File: src/rtl/ram_ctrl_pkg.sv
// ram_ctrl_pkg: shared FSM encoding and default widths for ram_stream_ctrl
package ram_ctrl_pkg;
  localparam int ADDR_W_DEF = 20;
  localparam int LEN_W_DEF = 21;
  typedef enum logic [2:0] {IDLE, WRITE, READ, DRAIN, DONE} state_e;
endpackage

File: src/rtl/ram_stream_ctrl_skid.sv
// ram_rd_skid: 2-entry FIFO holding RAM read data for the out_* stream
// Ports: clk, rst_n (sync, active-low); push/din write side; pop/head read side; count = occupancy 0..2.
module ram_rd_skid #(
  parameter int N_BITS = 64
) (
  input  logic              clk,
  input  logic              rst_n,
  input  logic              push,
  input  logic              pop,
  input  logic [N_BITS-1:0] din,
  output logic [1:0]        count,
  output logic [N_BITS-1:0] head
);
  logic [N_BITS-1:0] mem_q [2];
  logic [N_BITS-1:0] mem_d [2];
  logic wr_q, wr_d, rd_q, rd_d;
  logic [1:0] count_q, count_d;
  always_comb begin
    mem_d = mem_q;
    mem_d[wr_q] = push ? din : mem_q[wr_q];
    wr_d = wr_q ^ push;
    rd_d = rd_q ^ pop;
    count_d = count_q + {1'b0, push} - {1'b0, pop};
  end
  always_ff @(posedge clk) begin
    if (!rst_n) begin
      mem_q <= '{default: '0};
      wr_q <= 1'b0;
      rd_q <= 1'b0;
      count_q <= 2'd0;
    end else begin
      mem_q <= mem_d;
      wr_q <= wr_d;
      rd_q <= rd_d;
      count_q <= count_d;
    end
  end
  assign count = count_q;
  assign head = mem_q[rd_q];
endmodule

File: src/rtl/ram_stream_ctrl.sv
// ram_stream_ctrl: valid/ready stream <-> single-port ram_block initiator (WRITE, or READ via skid buffer)
// Optional feature macro RAM_CTRL_BOUNDS_CHECK_EN: base_addr+length > SIZE_N raises sticky err and skips the transfer.
// Ports: clk, rst_n (sync, active-low); start_wr/start_rd/base_addr/length start a transfer;
//   in_data/in_valid/in_ready write stream; out_data/out_valid/out_ready read stream;
//   busy/done/err status; ram_rw/ram_addr/ram_wdata/ram_rdata connect to ram_block.
module ram_stream_ctrl
  import ram_ctrl_pkg::*;
#(
  parameter int SIZE_N = 8,
  parameter int N_BITS = 64,
  parameter int ADDR_W = ADDR_W_DEF,
  parameter int LEN_W = LEN_W_DEF
) (
  input  logic              clk,
  input  logic              rst_n,
  input  logic              start_wr,
  input  logic              start_rd,
  input  logic [ADDR_W-1:0] base_addr,
  input  logic [LEN_W-1:0]  length,
  input  logic [N_BITS-1:0] in_data,
  input  logic              in_valid,
  output logic              in_ready,
  output logic [N_BITS-1:0] out_data,
  output logic              out_valid,
  input  logic              out_ready,
  output logic              busy,
  output logic              done,
  output logic              err,
  output logic              ram_rw,
  output logic [ADDR_W-1:0] ram_addr,
  output logic [N_BITS-1:0] ram_wdata,
  input  logic [N_BITS-1:0] ram_rdata
);
`ifdef RAM_CTRL_BOUNDS_CHECK_EN
  localparam bit BOUNDS_EN = 1'b1;
`else
  localparam bit BOUNDS_EN = 1'b0;
`endif
  state_e state_q, state_d;
  logic [ADDR_W-1:0] base_q, base_d, ram_addr_q, ram_addr_d;
  logic [LEN_W-1:0] len_q, len_d, idx_q, idx_d, idx_n;
  logic [N_BITS-1:0] ram_wdata_q, ram_wdata_d;
  logic ram_rw_q, ram_rw_d, done_q, done_d, err_q, err_d;
  logic iss_q, iss_d, pend_q, pend_d;
  logic [1:0] count, cnt_next;
  logic push, pop, go, bad;
  // A word left on ram_rdata (pend_q) stays valid while ram_addr is held, so the RAM output
  // register acts as a third slot; a read is issued only if the skid will have room next cycle.
  always_comb begin
    pop = out_valid & out_ready;
    push = pend_q & ((count != 2'd2) | pop);
    cnt_next = count - {1'b0, pop} + {1'b0, push};
    go = (state_q == IDLE) & (start_wr | start_rd);
    bad = BOUNDS_EN & go & ((64'(base_addr) + 64'(length)) > 64'(SIZE_N));
    idx_n = idx_q + LEN_W'(1);
    state_d = state_q;
    base_d = base_q;
    len_d = len_q;
    idx_d = idx_q;
    err_d = err_q;
    ram_rw_d = 1'b0;
    ram_addr_d = ram_addr_q;
    ram_wdata_d = ram_wdata_q;
    iss_d = 1'b0;
    done_d = state_q == DONE;
    case (state_q)
      IDLE: if (go) begin
        base_d = base_addr;
        len_d = length;
        err_d = bad;
        iss_d = !start_wr && !bad && length != '0;
        idx_d = LEN_W'(iss_d);
        ram_addr_d = iss_d ? base_addr : ram_addr_q;
        state_d = (bad || length == '0) ? DONE : start_wr ? WRITE : (length == LEN_W'(1)) ? DRAIN : READ;
      end
      WRITE: if (in_valid) begin
        ram_rw_d = 1'b1;
        ram_addr_d = base_q + ADDR_W'(idx_q);
        ram_wdata_d = in_data;
        idx_d = idx_n;
        state_d = (idx_n == len_q) ? DONE : WRITE;
      end
      READ: if (cnt_next < 2'd2) begin
        iss_d = 1'b1;
        ram_addr_d = base_q + ADDR_W'(idx_q);
        idx_d = idx_n;
        state_d = (idx_n == len_q) ? DRAIN : READ;
      end
      DRAIN: state_d = (!iss_q && !pend_q && count == 2'd0) ? DONE : DRAIN;
      DONE: begin
        idx_d = '0;
        state_d = IDLE;
      end
      default: state_d = IDLE;
    endcase
    pend_d = iss_q | (pend_q & ~push);
  end
  always_ff @(posedge clk) begin
    if (!rst_n) begin
      state_q <= IDLE;
      base_q <= '0;
      len_q <= '0;
      idx_q <= '0;
      err_q <= 1'b0;
      ram_rw_q <= 1'b0;
      ram_addr_q <= '0;
      ram_wdata_q <= '0;
      iss_q <= 1'b0;
      pend_q <= 1'b0;
      done_q <= 1'b0;
    end else begin
      state_q <= state_d;
      base_q <= base_d;
      len_q <= len_d;
      idx_q <= idx_d;
      err_q <= err_d;
      ram_rw_q <= ram_rw_d;
      ram_addr_q <= ram_addr_d;
      ram_wdata_q <= ram_wdata_d;
      iss_q <= iss_d;
      pend_q <= pend_d;
      done_q <= done_d;
    end
  end
  ram_rd_skid #(.N_BITS(N_BITS)) u_skid (
    .clk(clk),
    .rst_n(rst_n),
    .push(push),
    .pop(pop),
    .din(ram_rdata),
    .count(count),
    .head(out_data)
  );
  assign in_ready = state_q == WRITE;
  assign out_valid = count != 2'd0;
  assign busy = (state_q != IDLE) | done_q;
  assign done = done_q;
  assign err = err_q;
  assign ram_rw = ram_rw_q;
  assign ram_addr = ram_addr_q;
  assign ram_wdata = ram_wdata_q;
endmodule

File: config.mk
export PLATFORM = ihp-sg13g2
export DESIGN_NAME = ram_stream_ctrl
export DESIGN_NICKNAME = d
export VERILOG_FILES = /design/src/rtl/ram_ctrl_pkg.sv /design/src/rtl/ram_stream_ctrl_skid.sv /design/src/rtl/ram_stream_ctrl.sv
export SDC_FILE = /design/constraint.sdc
export NUM_CORES = 1
export LEC_CHECK = 0
export BUFFER_PORTS_ARGS = -buffer_cell sg13g2_buf_4
export CAP_MARGIN = 20
export CORE_ASPECT_RATIO = 0.8
export CORE_MARGIN = 22
export CORE_UTILIZATION = 40
export DETAILED_ROUTE_END_ITERATION = 12
export PLACE_DENSITY = 0.61
export SLEW_MARGIN = 25
export SYNTH_ARGS = -nofsm -noshare
export SYNTH_HDL_FRONTEND = slang
export SYNTH_SLANG_ARGS = --single-unit
File: constraint.sdc
create_clock -name clk -period 2.79 [get_ports clk]
set_input_delay 0.279 -clock clk [delete_from_list [all_inputs] [get_ports clk]]
set_output_delay 0.279 -clock clk [all_outputs]
set_load 0.01 [all_outputs]
==> impl_metrics.toml <==
[outcome]
status = "finished clean"

[global_route]
grt_start_max_net_pins = 9
grt_overflow = 0
grt_pass1_vias = 14320
grt_pass1_wl_um = 102400
track_usage = 0.09209
grt_antenna_before_repair = 0

[finish]
final_cell_mix = "327 x buf_4, 285 x dfrbpq_1, 285 x tiehi"
num-fill-cells = 3916
fin_nets = 2571
final_common_cell = "buf_4"
seq_area_sq_mm = 0.01396
antenna_cells = 0
drive_gt1_frac = 0.1605
post-route-util = 0.5323
syn_to_final_growth_pct = 31.62
multi_input_area_sq_mm = 0.01233

[logic_synthesis]
syn_area_sq_mm = 0.02798
synth_top_cell_by_area = "dfrbpq_1"
synthCells = 1723
synth_top_area_frac = 0.4990
yosysUniqueCellTypes = 38
yosys_most_used_dff = "dfrbpq_1"
yosysSeqAreaShare = 0.4990
synth_area_leaders = "dfrbpq_1 50%, a21oi_1 7.7%, mux2_1 7.3%, nand2_1 6.4%, o21ai_1 6.1%"
syn_avg_cell_area_sq_um = 16.24
ys_seq_elements = 285
yosysWarnings = 1

[cts]
cts_tree = "done"
post_cts_resized = 0
clockBufferDepth = 3
postCtsSetupBuffers = 0
cts_root_buf = "buf_16"
numCtsBuffers = 45
htree_levels = 3
cts_hold_buf = 0
insertion_delay_ns = 0.27
cts.sinks = 285
path_clk_slew_ns = 0.02

[timing]
worstMarginPinSlew_ns = 0.4215
fin_crit_ns = 2.216
max_freq_mhz = 451.3
finalCritPeriodShare = 0.7943
finalHoldViolations = 0
slew_viol_final = 0
rsz0062_at_grt = "no"
relSlewSlack = 0.8319
fin_skew_ns = 0.008390
fin_tns_setup_ns = 0
setup_violations = 0
drv_fanout = 0

[floorplan]
die_w_um = 339.7
fp.dieArea_sq_mm = 0.09530
die_height_um = 280.6
coreArea_sq_mm = 0.06918
std_cell_rows = 62
boundaryPins = 329
initial_utilization = 0.4044
taps = 0

[job]
max_cap_violations = 0

[placement]
io_buffers = 327
gp_congestion = 0.6065
dp_hpwl_um = 55950

[route]
dr_wl_metal3_um = 34600
wl_per_cell_um = 28.59
firstDrtPassIters = 5
drtIter0Drc = 634
ant_nets = 0
via_per_inst = 5.685
routedLengthmetal2_um = 32650
wl_um = 68580
drc_errors = 0
metal4_length_um = 1328
dr_total_vias = 13640

[power]
power_density_mw_per_mm2 = 313.6
peakVddDrop_uv = 6522
leakagePower_nw = 2245

[setup_path]
cp_data_required_time_ns = 2.93
r2r_setup_slack_ns = 0.57
crit_arrival_ns = 2.36
startpoint_type = "register"
setup.worst_path.class = "register to register"
setup.worst_path.start = "idx_q[0]"
rr_startpoint = "idx_q[0]"
critPathMaxFanout = 8
crit_path_end_kind = "register"

[min_path]
min_path_type = "primary input to register"
min_from = "ram_rdata[18]"
[synthesized netlist by cell type, types with 2 or more instances]
cell	instances
nor4_1	17
a22oi_1	22
a221oi_1	9
dfrbpq_1	285
buf_4	3
inv_2	2
and4_1	2
and3_1	7
mux2_1	113
inv_1	24
xnor2_1	41
and2_1	64
or3_1	9
a21o_1	13
buf_2	4
xor2_1	12
nand4_1	12
nor2_1	87
nor3_1	27
a21oi_1	239
or4_1	4
buf_1	143
nand2b_1	69
or2_1	14
nor2b_1	13
nand3b_1	8
o21ai_1	189
nand2_1	246
buf_8	15
nand3_1	22
[critical path, cell delays in order (launching register included)]
cell      delay (ns)
dfrbpq_1        0.26
and3_1          0.26
nand4_1         0.32
nor4_2          0.19
buf_1           0.20
and2_1          0.19
xnor2_1         0.12
a22oi_1         0.08
or4_1           0.26
nor4_1          0.14
nor3_1          0.07
[layer usage]
| metal | GRT usage | up-vias | part of all wire |
|---|---|---|---|
| Metal1 | - | 7144 | - |
| Metal3 | 0.1677 | 197 | 0.50 |
| Metal2 | 0.2033 | 6297 | 0.48 |
| Metal5 | 0 | - | 0 |
| Metal4 | 0.0007285 | 0 | 0.019 |
[report_power, final]
part	total (mW)	internal (mW)	switching [mW]
sequential	6.05	5.90	0.152
combinational	1.63	0.780	0.850
clock	3.86	2.58	1.28
[path summary, 6_finish.rpt]
path                      endpoint  cells after the start
setup / recovery        state_q[0]                     10
hold / removal    u_skid.mem_q[82]                      3
setup reg to reg        state_q[0]                     10
hold reg to reg             pend_q                      2
[cells by family after synthesis]
group | Yosys count | share of synthesized area
flops | 285 | 0.4990
mux | 114 | 0.07399
other cells | 2 | 0.0005188
simple gates | 604 | 0.1812
xor+xnor | 53 | 0.02750
compound gates | 472 | 0.1579
buf+inv | 193 | 0.05992
[flip-flops by register name, indices dropped and copies added (netlist names)]
register	count
base_q	20
done	1
idx_q	21
iss_q	1
len_q	21
pend_q	1
ram_addr	20
ram_rw	1
ram_wdata	64
state_q	3
u_skid.count	2
u_skid.mem_q	128
u_skid.rd_q	1
u_skid.wr_q	1
[stage by stage]
step	hold WS [ns]	instances	total power, mW	setup WS (ns)	area, sq um
finish	0.1837	2399	11.55	0.5740	36830
global placement	0.2766	2349	7.711	0.6929	34580
CTS	0.1304	2399	11.60	0.6065	36830
floorplan	0.2624	2007	7.018	0.9180	30040
global route	0.1332	2399	11.92	0.4043	36830
detailed placement	0.2841	2349	7.726	0.6299	34580
[cell type report]
type / instances / area share
clock buffer: 50 / 0.06099
inverter: 26 / 0.003941
multi-input combinational: 1243 / 0.3347
sequential: 285 / 0.3791
tie: 286 / 0.05636
timing repair buffer: 509 / 0.1649
No activity file was read; power rests on OpenSTA's default activity.
